$ cat config.mk
export PLATFORM = asap7
export DESIGN_NAME = tmr_adder_ctrl
export DESIGN_NICKNAME = d
export VERILOG_FILES = /design/src/rtl/tmr_adder_ctrl.sv
export SDC_FILE = /design/constraint.sdc
export NUM_CORES = 1
export LEC_CHECK = 0
export BUFFER_PORTS_ARGS = -buffer_cell BUFx2_ASAP7_75t_R
export CORE_MARGIN = 1.5
export CORE_UTILIZATION = 40
export CORNER = WC
export DETAILED_ROUTE_END_ITERATION = 7
export PLACE_DENSITY = 0.75
export SYNTH_ARGS = -nofsm -noshare
export SYNTH_HDL_FRONTEND = slang
export SYNTH_SLANG_ARGS = --single-unit
$ cat constraint.sdc
# times in ps, capacitances in fF
create_clock -name clk -period 680 [get_ports clk]
set_clock_uncertainty 10 [all_clocks]
set_input_delay 136 -clock clk [delete_from_list [all_inputs] [get_ports clk]]
set_output_delay 136 -clock clk [all_outputs]
set_load 1 [all_outputs]
$ cat src/rtl/tmr_adder_ctrl.sv
// tmr_adder_ctrl
// Collects N sign-magnitude operands onto a registered bus for an external
// TMR adder tree. It then samples the tree result and its voter-mismatch flag
// and holds the result until the consumer takes it.
// Build option: define TMR_ADDER_CTRL_RETRY_EN to re-evaluate the tree up to
// MAX_RETRY times after a voter mismatch. When it is not defined, the first
// mismatch is reported as an unrecoverable error.
module tmr_adder_ctrl #(
    parameter int N         = 8,
    parameter int WIDTH     = 16,
    parameter int MAX_RETRY = 2
) (
    input  logic                 clk,
    input  logic                 rst,
    input  logic                 in_valid,
    input  logic [WIDTH-1:0]     in_data,
    output logic                 in_ready,
    output logic [N*WIDTH-1:0]   operand,
    input  logic [WIDTH-1:0]     tree_sum,
    input  logic                 tree_invalid,
    output logic                 out_valid,
    output logic [WIDTH-1:0]     out_data,
    output logic                 out_err,
    input  logic                 out_ready,
    output logic                 busy
);

    localparam int               CNT_W    = (N > 1) ? $clog2(N) : 1;
    localparam logic [CNT_W-1:0] LAST_IDX = CNT_W'(N - 1);

    typedef enum logic [1:0] {
        LOAD = 2'd0,
        EVAL = 2'd1,
        DONE = 2'd2
    } state_t;

    state_t           state;
    state_t           state_next;
    logic [CNT_W-1:0] count;

    // One-cycle strobes decoded by the FSM and consumed by the datapath.
    logic load_fire;
    logic eval_pass;
    logic eval_fail;
    logic release_fire;

`ifdef TMR_ADDER_CTRL_RETRY_EN
    localparam int RETRY_W = 3;

    logic [RETRY_W-1:0] retry_cnt;
    logic               retry_fire;
    logic               retry_left;

    assign retry_left = (retry_cnt < RETRY_W'(MAX_RETRY));
`endif

    // Reject parameter sets the counters cannot represent.
    generate
        if (N < 2) begin : g_bad_n
            $error("tmr_adder_ctrl: N must be at least 2");
        end
        if (MAX_RETRY < 1 || MAX_RETRY > 7) begin : g_bad_retry
            $error("tmr_adder_ctrl: MAX_RETRY must be in 1..7");
        end
    endgenerate

    // State register. Reset returns to LOAD and drops any pending work.
    always_ff @(posedge clk) begin
        // NOTE: non-blocking (<=) so every flop samples pre-edge values, whatever order the blocks run in.
        if (rst) begin
            state <= LOAD;
        end else begin
            state <= state_next;
        end
    end

    // Next-state logic, handshake outputs and datapath strobes.
    always_comb begin
        // NOTE: every output gets a default first, so no path through the case infers a latch.
        state_next   = state;
        in_ready     = 1'b0;
        out_valid    = 1'b0;
        busy         = 1'b1;
        load_fire    = 1'b0;
        eval_pass    = 1'b0;
        eval_fail    = 1'b0;
        release_fire = 1'b0;
`ifdef TMR_ADDER_CTRL_RETRY_EN
        retry_fire   = 1'b0;
`endif
        case (state)
            LOAD: begin
                in_ready = 1'b1;
                busy     = 1'b0;
                if (in_valid) begin
                    load_fire = 1'b1;
                    if (count == LAST_IDX) begin
                        state_next = EVAL;
                    end
                end
            end
            EVAL: begin
                if (!tree_invalid) begin
                    eval_pass  = 1'b1;
                    state_next = DONE;
                end else begin
`ifdef TMR_ADDER_CTRL_RETRY_EN
                    if (retry_left) begin
                        // Hold the operands one more cycle so the tree re-votes.
                        retry_fire = 1'b1;
                    end else begin
                        eval_fail  = 1'b1;
                        state_next = DONE;
                    end
`else
                    eval_fail  = 1'b1;
                    state_next = DONE;
`endif
                end
            end
            DONE: begin
                out_valid = 1'b1;
                if (out_ready) begin
                    release_fire = 1'b1;
                    state_next   = LOAD;
                end
            end
            default: begin
                state_next = LOAD;
            end
        endcase
    end

    // Modulo-N transfer counter. It wraps to zero on the N-th transfer.
    always_ff @(posedge clk) begin
        if (rst) begin
            count <= '0;
        end else if (load_fire) begin
            count <= (count == LAST_IDX) ? '0 : count + CNT_W'(1);
        end
    end

    // Operand bus. Transfer k lands in slot N-1-k, so the first operand is in the MSB slice.
    always_ff @(posedge clk) begin
        // NOTE: this wide register is reset, unlike a RAM, because its cleared value is visible on the port.
        if (rst) begin
            operand <= '0;
        end else if (load_fire) begin
            for (int i = 0; i < N; i++) begin
                if (count == CNT_W'(i)) begin
                    operand[(N - i)*WIDTH-1 -: WIDTH] <= in_data;
                end
            end
        end
    end

    // Result register. It captures the tree sum unchanged, or a zeroed error result.
    always_ff @(posedge clk) begin
        if (rst) begin
            out_data <= '0;
            out_err  <= 1'b0;
        end else if (eval_pass) begin
            out_data <= tree_sum;
            out_err  <= 1'b0;
        end else if (eval_fail) begin
            out_data <= '0;
            out_err  <= 1'b1;
        end
    end

`ifdef TMR_ADDER_CTRL_RETRY_EN
    // Retry counter. It counts re-evaluations and clears once the result is taken.
    always_ff @(posedge clk) begin
        if (rst) begin
            retry_cnt <= '0;
        end else if (retry_fire) begin
            retry_cnt <= retry_cnt + RETRY_W'(1);
        end else if (release_fire) begin
            retry_cnt <= '0;
        end
    end
`endif

endmodule

# [After elaboration in Yosys (flattened, before gate mapping)]
# Cells that the tools add are included.
[word_totals] regBits=150 inputBits=37 out_inout_bits=148 elab_cells=54
[op_classes] add_sub_neg=1 eq_ne=12 n_mux=16 n_reduce_logical=13
[ops] operator="16-bit 2-to-1 mux" count=2
[ops] operator="2-bit AND reduction" count=8
[ops] operator="3-bit == test, second input constant" count=4
[ops] operator="1-bit 2-to-1 mux" count=9
[ops] operator="3-bit by 2-bit == test with 1-bit output, second input constant" count=2
[ops] operator="2-bit 2-to-1 mux" count=3
[ops] operator="2-bit != test, second input constant" count=3
[ops] operator="2-bit case mux with 3 select lines" count=1
[ops] operator="3-bit by 1-bit adder with 3-bit output, second input constant" count=1
[ops] operator="3-bit by 1-bit == test with 1-bit output, second input constant" count=1
[ops] operator="3-bit logical NOT" count=1
[ops] operator="3-bit 2-to-1 mux" count=1
[ops] operator="3-bit AND reduction" count=1
[ops] operator="2-bit by 1-bit == test with 1-bit output, second input constant" count=1
[ops] operator="2-bit == test, second input constant" count=1
[ops] operator="2-bit logical NOT" count=1
[ops] operator="2-bit nonzero test" count=1
[ops] operator="2-bit OR reduction" count=1

# [Longest topological paths before layout]
# Gate-level depths: netlist of run 1.
[logic_depth] word_depth=4 mapped_depth=6 mapped_depth_nobuf=3

# [Worst setup path before layout of run 1]
# OpenSTA, ideal clock, no wires.
[synth_timing] path_kind="reg2out" startpoint="reg state[1]" endpoint="out in_ready" arrival_time_ps=253.0 t_required_ps=534.0 setup_slack_ps=281.0 stages_incl_launch_ff=5 n_path_buf=2 cell_sequence="DFFHQNx1 > BUFx2 > BUFx2 > NAND2x1 > INVx1"
[synth_via] elab_chain_len=2
[synth_rtl] item="start: declaration" line="37" source="state_t state;"
[synth_rtl] item="start signal: assignment" line="73" source="state <= state_next;"
[synth_rtl] item="2-bit logical NOT" line="91" source="case (state)"
[synth_rtl] item="1-bit 2-to-1 mux" line="91"
[synth_rtl] item="end: declaration" line="17" source="output logic in_ready,"
# Every way passes these cells.

# [Worst setup path in the final report of run 1]
[layout_timing] startpoint="reg state[1]" endpoint="out out_valid"
[layout_via] elab_chain_len=2
[layout_rtl] item="2-bit == test" line="91"
[layout_rtl] item="1-bit 2-to-1 mux" line="91"
[layout_rtl] item="end: declaration" line="21" source="output logic out_valid,"
# Every way passes these cells.

==> results of run 1 <==
[final timing paths]
kind / slack (ps) / startpoint / cells past startpoint / end
setup reg to reg: 173 / state[0] / 4 / operand[14]
setup / recovery: 93 / state[1] / 3 / out_valid
hold / removal: 38 / out_ready / 3 / state[1]
hold reg to reg: 75 / operand[41] / 1 / operand[41]
[layer usage]
metal / part of all wire (%) / GRT usage (%) / routed length [um] / vias up
M7: 0 / 0 / 0 / -
M1: - / - / - / 2445
M6: 0 / 0 / 0 / 0
M3: 46 / 14.8 / 1020 / 414
M5: 3.0 / 2.06 / 67 / 0
M4: 12 / 4.87 / 274 / 97
M2: 38 / 16.8 / 853 / 3403
[cells by family after synthesis]
logic type      Yosys count
flops                   150
xor+xnor                  1
simple gates             75
compound gates          165
buf+inv                 230
[power by group through the flow]
stage	logic (uW)	registers, uW	clock network [uW]
finish	36.9	220	210
global route	39.1	220	218
CTS	37.3	220	211
detailed placement	37.2	227	0
global placement	37.0	227	0
floorplan	27.1	226	0
[placed cells by master (no fill, tap or decap), types with 2 or more instances in the layout]
cell	instances
BUFx2	190
INVx1	166
DFFHQNx1	149
AOI221x1	128
OA21x2	32
AND3x1	20
BUFx10	20
AND2x2	19
AND4x1	19
NAND2x1	4
OR4x1	4
INVx6	4
INVx2	3
AO21x1	3
NAND2x2	2
OR3x1	2
NOR2x1	2
OR5x1	2
CKINVDCx5p33	2
BUFx6f	2
[flip-flops by register name, indices dropped and copies added, names as in the netlist]
name	flops
out_data	16
count	3
state	2
out_err	1
operand	128
[per-stage QoR]
step / setup slack (ps) / total power [uW]
6_report: 92.8 / 467
5_1_grt: 71.0 / 477
4_1_cts: 90.4 / 468
3_5_place_dp: 181 / 264
3_3_place_gp: 188 / 264
2_1_floorplan: 281 / 253
[area by class of cell]
type | count | area, sq um
well taps | 112 | 3.27
inverters | 169 | 7.44
multi-input cells | 241 | 37.2
fillers | 1127 | 119
repair buffers | 194 | 14.3
flip-flops and latches | 150 | 43.8
clock inverters | 10 | 1.95
clock buffers | 22 | 4.62
[critical path: cells and delay by family (launching register included)]
kind | cells | cell delay [ps]
buffers and inverters | 2 | 113
DFF | 1 | 145
and+or+nand+nor | 1 | 56
==> results.sh, run 1 <==
export IMPL_status="complete, no violations"
export IMPL_synth_top_area_share_pct=46.4
export IMPL_synth_comb_area_leader="compound AO/OA/AOI/OAI gates"
export IMPL_cts_sinks=150
export IMPL_drt_pass1_iterations=4
export IMPL_cp_end_kind="primary output"
export IMPL_post_cts_resized=0
export IMPL_pwr_share_clk_pct=44.9
export IMPL_synthTopCellsByArea="DFFHQNx1 46%, AOI221x1 28%, INVx1 7.7%"
export IMPL_drv_cap=0
export IMPL_synthAdderAreaFrac_pct=0
export IMPL_cts_buffers=17
export IMPL_row_count=56
export IMPL_dp_cells=866
export IMPL_synth_simple_area_share_pct=7.58
export IMPL_intPower_uw=349
export IMPL_yosysMostFrequentCell="INVx1"
export IMPL_layout_nets=810
export IMPL_place_gp_congestion=0.557
export IMPL_pwr_share_comb_pct=7.9
export IMPL_wl_per_cell_um=2.47
export IMPL_tightest_slew_ps=261
export IMPL_diodes=0
export IMPL_drive_gt1_share_pct=36.3
export IMPL_holdBufCountCts=0
export IMPL_max_freq_ghz=1.70
export IMPL_grt_overflow=0
export IMPL_max_slew_margin_pct=18.4
export IMPL_ant_nets=0
export IMPL_dpl_hpwl_um=1660
export IMPL_seqPwrFrac_pct=47.2
export IMPL_powerDensity_nw_per_um2=4150
export IMPL_clk_insertion_delay_late_ps=124
export IMPL_ys_ff_latch=150
export IMPL_instances_no_fill=898
export IMPL_synthCells=621
export IMPL_ys_top_cells_by_count="166 x INVx1, 150 x DFFHQNx1, 128 x AOI221x1"
export IMPL_crit_chain="INVx2 -> AND2x2 -> BUFx2"
export IMPL_grt_pass1_vias=5841
export IMPL_grt_usage_pct=7.84
export IMPL_die_h_um=18.4
export IMPL_p_switching_uw=116
export IMPL_ys_flop_type="DFFHQNx1"
export IMPL_synth_compound_area_share_pct=31.7
export IMPL_critPathMaxFanout=23
export IMPL_initial_utilization_pct=40.7
export IMPL_clkTransAtPathRegs_ps=24
export IMPL_utilization_pct=48.5
export IMPL_grt_max_degree=62
export IMPL_tritoncts="built"
export IMPL_crit_required_ps=534
export IMPL_hp_class="in2reg"
export IMPL_yosysWarnings=1
export IMPL_grt_setup_unrepaired="no"
export IMPL_drc=0
export IMPL_io_pins=185
export IMPL_drtIter0Drc=143
export IMPL_vias=6359
export IMPL_cts_setup_buffers=0
export IMPL_critPathKind="reg2out"
export IMPL_yosysSeqAreaShare_pct=46.4
export IMPL_period_minus_slack_ps=587
export IMPL_port_buffers=184
export IMPL_h_tree_depth=4
export IMPL_post_route_cell_area_sq_um=113
export IMPL_postPlaceCellArea_sq_um=106
export IMPL_setup_viol=0
export IMPL_min_period_over_period_pct=86.3
export IMPL_synth_top_cell_by_area="DFFHQNx1"
export IMPL_ir_drop_uv=1560
export IMPL_syn_area_sq_um=94.3
export IMPL_fin_setup_tns_ps=0
export IMPL_grt_pass1_wl_um=3360
export IMPL_viasPerCell=7.08
export IMPL_area_delta_synth_final_pct=19.4
export IMPL_critPathSlowestCell="DFFHQNx2"
export IMPL_syn_nets=658
export IMPL_swShare_pct=24.8
export IMPL_async_reset_ff_share_pct=0
export IMPL_die_x_um=18.4
export IMPL_max_clock_path_buffers=2
export IMPL_core_area_sq_um=232
export IMPL_cts_root_buf="BUFx4"
export IMPL_power_leakage_uw=1.46
export IMPL_synth_cell_types=24
export IMPL_startpoint_type="flip-flop"
export IMPL_cp_arrival_ps=441
export IMPL_detail_route_wirelength_um=2220
export IMPL_slew_violations=0
export IMPL_die_area_sq_um=337
export IMPL_max_stage_delay_ps=145
export IMPL_syn_avg_cell_area_sq_um=0.152
export IMPL_whs_ps=37.5
export IMPL_hold_viol=0
export IMPL_synth_xor_area_share_pct=0.170
No activity file was read; power rests on OpenSTA's default activity.
==> run 2, diff against run 1 <==
ABC_AREA = 1   (was default)
PLACE_DENSITY = 0.74   (was 0.75)
==> run 2 against run 1 <==
- first-iteration DRC count grew 37%
- utilization shrank 2.1 points
- via count up 22%
- clock power down 3%
- fmax rose by 22%
- sequential share of layout area is 5.9 points lower
- global-route usage increased by 0.25 points
- critical path type unchanged
- critical endpoint is now busy
- largest power group unchanged
==> results.sh, run 2 <==
export IMPL_die_area_sq_um=403
export IMPL_synth_comb_area_leader="compound AO/OA/AOI/OAI gates"
export IMPL_synth_top_cell_by_area="DFFHQNx1"
export IMPL_regArea_sq_um=43.7
export IMPL_cp_end_kind="primary output"
export IMPL_crit_required_ps=534
export IMPL_yosysWarnings=1
export IMPL_synthTopCellsByArea="DFFHQNx1 37%, NAND3x1 18%, AOI21x1 13%"
export IMPL_drv_cap=0
export IMPL_powerDensity_nw_per_um2=3590
export IMPL_synth_compound_area_share_pct=27.2
export IMPL_critPathMaxFanout=4
export IMPL_period_minus_slack_ps=481
export IMPL_yosysSeqAreaShare_pct=37.5
export IMPL_syn_avg_cell_area_sq_um=0.136
export IMPL_post_cts_resized=0
export IMPL_yosysMostFrequentCell="INVx1"
export IMPL_clk_insertion_delay_late_ps=128
export IMPL_slew_violations=0
export IMPL_area_delta_synth_final_pct=13.7
export IMPL_min_period_over_period_pct=70.8
export IMPL_synth_top_area_share_pct=37.5
export IMPL_cts_buffers=17
export IMPL_cts_root_buf="BUFx4"
export IMPL_dp_slack_ps=171
export IMPL_fin_setup_tns_ps=0
export IMPL_grt_pass1_vias=6969
export IMPL_cts_sinks=150
export IMPL_wl_per_cell_um=2.42
export IMPL_cp_arrival_ps=335
export IMPL_max_clock_path_buffers=2
export IMPL_wl_m2_um=1070
export IMPL_clkTransAtPathRegs_ps=25
export IMPL_grt_pass1_wl_um=4070
export IMPL_syn_area_sq_um=117
export IMPL_place_gp_congestion=0.540
export IMPL_ys_ff_latch=150
export IMPL_hp_class="in2reg"
export IMPL_ys_flop_type="DFFHQNx1"
export IMPL_synthCells=856
export IMPL_largest_reg_flops=128
export IMPL_layout_common_cells="188 x BUFx2, 154 x INVx1, 150 x DFFHQNx1, 129 x NAND3x1, 129 x AOI21x1"
export IMPL_drive_gt1_share_pct=26.4
export IMPL_layout_commonest_cell="BUFx2"
export IMPL_wl_m4_um=334
export IMPL_grt_usage_pct=8.09
export IMPL_die_x_um=20.1
export IMPL_drtIter0Drc=196
export IMPL_die_h_um=20.1
export IMPL_startpoint_type="flip-flop"
export IMPL_tightest_slew_ps=273
export IMPL_holdBufCountCts=0
export IMPL_power_leakage_uw=1.64
export IMPL_port_buffers=184
export IMPL_setup_viol=0
export IMPL_hp_start="tree_sum[3]"
export IMPL_layout_nets=1021
export IMPL_reg_top3="operand: 128 flops, out_data: 16 flops, count: 3 flops"
export IMPL_cp_startpoint="state[0]"
export IMPL_async_reset_ff_share_pct=0
export IMPL_fin_ws_ps=199
export IMPL_vias=7739
export IMPL_max_freq_ghz=2.08
export IMPL_drc=0
export IMPL_synthAdderAreaFrac_pct=0
export IMPL_detail_route_wirelength_um=2710
export IMPL_max_slew_margin_pct=14.8
export IMPL_multi_input_area_sq_um=57.7
export IMPL_cts_setup_buffers=0
export IMPL_viasPerCell=6.91
export IMPL_diodes=0
export IMPL_ant_nets=0
export IMPL_m3_length_um=1220
export IMPL_synth_xor_area_share_pct=0
export IMPL_syn_nets=893
export IMPL_io_pins=185
export IMPL_grt_max_degree=65
export IMPL_hold_viol=0
export IMPL_grt_setup_unrepaired="no"
export IMPL_synth_simple_area_share_pct=22.3
export IMPL_r2r_start="count[1]"
export IMPL_status="complete, no violations"
export IMPL_ir_drop_uv=1330
export IMPL_row_count=62
export IMPL_tritoncts="built"
export IMPL_n_fill_cell=1441
export IMPL_dpl_hpwl_um=1840
export IMPL_drt_pass1_iterations=4
export IMPL_utilization_pct=46.4
export IMPL_largest_register="operand"
export IMPL_ys_top_cells_by_count="154 x INVx1, 150 x DFFHQNx1, 129 x AOI21x1, 129 x NAND3x1, 112 x OAI21x1"
export IMPL_h_tree_depth=4
export IMPL_synth_cell_types=24
export IMPL_critPathKind="reg2out"
export IMPL_initial_utilization_pct=40.8
export IMPL_core_area_sq_um=286
export IMPL_grt_overflow=0
-- run 2: cell count changes after synthesis, moves of 15 or more --
cell and change:
AND2x2 -15, NOR2x1 +17, NAND3x1 +128, AOI21x1 +128, AOI221x1 -128, AO21x1 +17, BUFx2 +24, AND4x1 -19
OAI21x1 +112, OA21x2 -15
-- run 2: cell families (layout without fill, tap and decap cells) --
| family | after synthesis | count (layout) |
|---|---|---|
| AOI/OAI and AO/OA | 279 | 279 |
| buffers and inverters | 247 | 387 |
| DFF | 150 | 150 |
| and+or+nand+nor | 180 | 180 |
-- run 2: stage by stage --
stage	cells	hold slack, ps	total power (uW)	cell area, sq um
floorplan	856	84.5	273	117
global placement	1089	82.4	281	127
detailed placement	1089	82.8	281	127
CTS	1120	55.4	479	133
global route	1120	47.3	489	133
finish	1120	55.5	476	133
-- run 2: area by class of cell --
class                   count  area share [%]
multi-input cells         459            43.5
inverters                 158            5.28
well taps                 124            2.73
flip-flops and latches    150            33.0
clock buffers              24            3.64
clock inverters             7           0.649
repair buffers            198            11.2
-- run 2: layer usage --
metal / track usage, % / up-vias
M5: 1.98 / 2
M6: 0 / 0
M4: 4.63 / 107
M7: 0 / -
M1: - / 3015
M2: 18.2 / 4197
M3: 14.9 / 418
-- run 2: final timing paths --
path | to | slack [ps] | cells past startpoint
min reg2reg | operand[94] | 82 | 3
max | busy | 199 | 2
max reg2reg | operand[33] | 208 | 6
min | out_data[3] | 55 | 3
-- run 2: power by group --
part | leakage, uW | switching [uW] | internal [uW] | total, uW
clock network | 0.110 | 83.0 | 120 | 203
logic | 1.15 | 44.3 | 13.9 | 59.3
registers | 0.381 | 1.52 | 212 | 214
total | 1.64 | 129 | 346 | 476
-- run 2: worst max-delay path, stage by stage (launching register included) --
cell and delay [ps]:
DFFHQNx1 108, NAND2x2 54, BUFx2 44
==> run 3, diff against run 2 <==
PLACE_DENSITY = 0.76   (was 0.74)
clock period = 440 ps   (was 680 ps; I/O delays follow)
==> run 3 against run 2 <==
- first-iteration DRC count down 43%
- clock power rose by 57%
- non-clock buffer count increased by 22
- via count up 3.9%
- register-to-register slack got worse by 170 ps
- final area rose by 2.7%
- die area did not move
- critical path depth unchanged
- largest cell class unchanged
==> results.sh, run 3 (synthesis results as in run 2) <==
export IMPL_max_freq_ghz=2.34
export IMPL_tightest_slew_ps=222
export IMPL_wl_per_cell_um=2.40
export IMPL_pwr_share_comb_pct=12.9
export IMPL_intPower_uw=521
export IMPL_viasPerCell=7.04
export IMPL_reg_top3="operand: 128 flops, out_data: 16 flops, count: 3 flops"
export IMPL_wl_m4_um=322
export IMPL_largest_reg_flops=128
export IMPL_status="complete, no violations"
export IMPL_powerDensity_nw_per_um2=5450
export IMPL_multi_input_area_sq_um=57.7
export IMPL_core_area_sq_um=286
export IMPL_clkTransAtPathRegs_ps=27
export IMPL_tritoncts="built"
export IMPL_grt_pass1_vias=7215
export IMPL_max_clock_path_buffers=2
export IMPL_die_h_um=20.1
export IMPL_clk_insertion_delay_late_ps=126
export IMPL_critPathKind="reg2out"
export IMPL_vias=8042
export IMPL_layout_nets=1043
export IMPL_layout_common_cells="192 x BUFx2, 154 x INVx1, 150 x DFFHQNx1, 129 x NAND3x1, 129 x AOI21x1"
export IMPL_h_tree_depth=4
export IMPL_swShare_pct=29.7
export IMPL_fin_setup_tns_ps=0
export IMPL_drc=0
export IMPL_grt_overflow=0
export IMPL_instances_no_fill=1143
export IMPL_pwr_share_clk_pct=42.8
export IMPL_area_delta_synth_final_pct=16.7
export IMPL_layout_commonest_cell="BUFx2"
export IMPL_die_x_um=20.1
export IMPL_min_period_over_period_pct=97.1
export IMPL_cts_root_buf="BUFx4"
export IMPL_initial_utilization_pct=40.8
export IMPL_p_switching_uw=220
export IMPL_cts_buffers=17
export IMPL_regArea_sq_um=43.7
export IMPL_ant_nets=0
export IMPL_port_buffers=184
export IMPL_setup_viol=0
export IMPL_diodes=0
export IMPL_hp_class="in2reg"
export IMPL_finalPower_uw=743
export IMPL_m3_length_um=1260
export IMPL_max_slew_margin_pct=30.6
export IMPL_seqPwrFrac_pct=44.4
export IMPL_largest_register="operand"
export IMPL_period_minus_slack_ps=427
export IMPL_n_fill_cell=1377
export IMPL_io_pins=185
export IMPL_crit_required_ps=342
export IMPL_ir_drop_uv=2350
export IMPL_grt_max_degree=49
export IMPL_detail_route_wirelength_um=2740
export IMPL_startpoint_type="flip-flop"
export IMPL_row_count=62
export IMPL_cts_sinks=150
export IMPL_cp_end_kind="primary output"
export IMPL_slew_violations=0
export IMPL_drtIter0Drc=112
export IMPL_place_gp_congestion=0.541
export IMPL_dpl_hpwl_um=1930
export IMPL_drt_pass1_iterations=3
export IMPL_dp_cells=1106
export IMPL_grt_setup_unrepaired="yes"
export IMPL_hold_viol=0
export IMPL_critPathMaxFanout=4
export IMPL_cp_arrival_ps=329
export IMPL_wl_m2_um=1070
export IMPL_power_leakage_uw=1.70
export IMPL_grt_pass1_wl_um=4120
export IMPL_drive_gt1_share_pct=28.1
export IMPL_die_area_sq_um=403
export IMPL_drv_cap=0
export IMPL_grt_usage_pct=8.14
run 3: changes by cell type in the layout (fill, tap and decap cells not counted), sizes merged:
cell,before,now
CKINVDC,1,6
INV,164,165
BUF,222,239
run 3: area by class of cell:
class,instances,area share [%]
clock buffer,19,2.94
clock inverter,13,2.03
inverter,158,5.14
sequential,150,32.1
multi-input combinational,459,42.4
tap,124,2.66
timing repair buffer,220,12.7
run 3: power by group through the flow:
| stage | Clock (uW) | Combinational, uW | Sequential, uW |
|---|---|---|---|
| 6_report | 318 | 95.6 | 330 |
| 3_3_place_gp | 0 | 95.9 | 341 |
| 2_1_floorplan | 0 | 81.1 | 340 |
| 4_1_cts | 320 | 96.3 | 330 |
| 3_5_place_dp | 0 | 96.0 | 341 |
| 5_1_grt | 331 | 100 | 330 |
run 3: layer usage:
metal / vias up / share of wire [%] / track usage, %
M1: 3060 / - / -
M2: 4397 / 39 / 18.1
M3: 470 / 46 / 15.5
M4: 113 / 12 / 4.17
M5: 2 / 3.1 / 2.01
M6: 0 / 0 / 0
M7: - / 0 / 0
run 3: what timing repair did:
item,4_1_cts,5_1_grt
setup buffers,0,2
hold endpoints to repair,16,2
hold buffers,1,2
resized for setup,0,1
endpoints found under the setup margin,0,2
run 3: path summary, 6_finish.rpt:
| path | from | end | slack [ps] | cells past startpoint |
|---|---|---|---|---|
| max | state[0] | busy | 13 | 2 |
| min | tree_sum[0] | out_data[0] | 8 | 3 |
| max reg2reg | state[1] | out_data[5] | 37 | 6 |
| min reg2reg | operand[53] | operand[53] | 82 | 3 |
run 3: stage by stage:
stage	worst slack [ps]	util, %	cell area, sq um	hold slack [ps]
detailed placement	50.6	45.2	129	83.1
global route	-5.45	47.7	136	0.135
floorplan	64.2	-	117	84.5
global placement	53.7	45.2	129	82.3
finish	12.7	47.7	136	8.42
CTS	0.132	47.6	136	4.31
run 3: critical path: stages, from the launching register on:
cell and delay, ps:
DFFHQNx1 107, NAND2x2 55, BUFx3 41
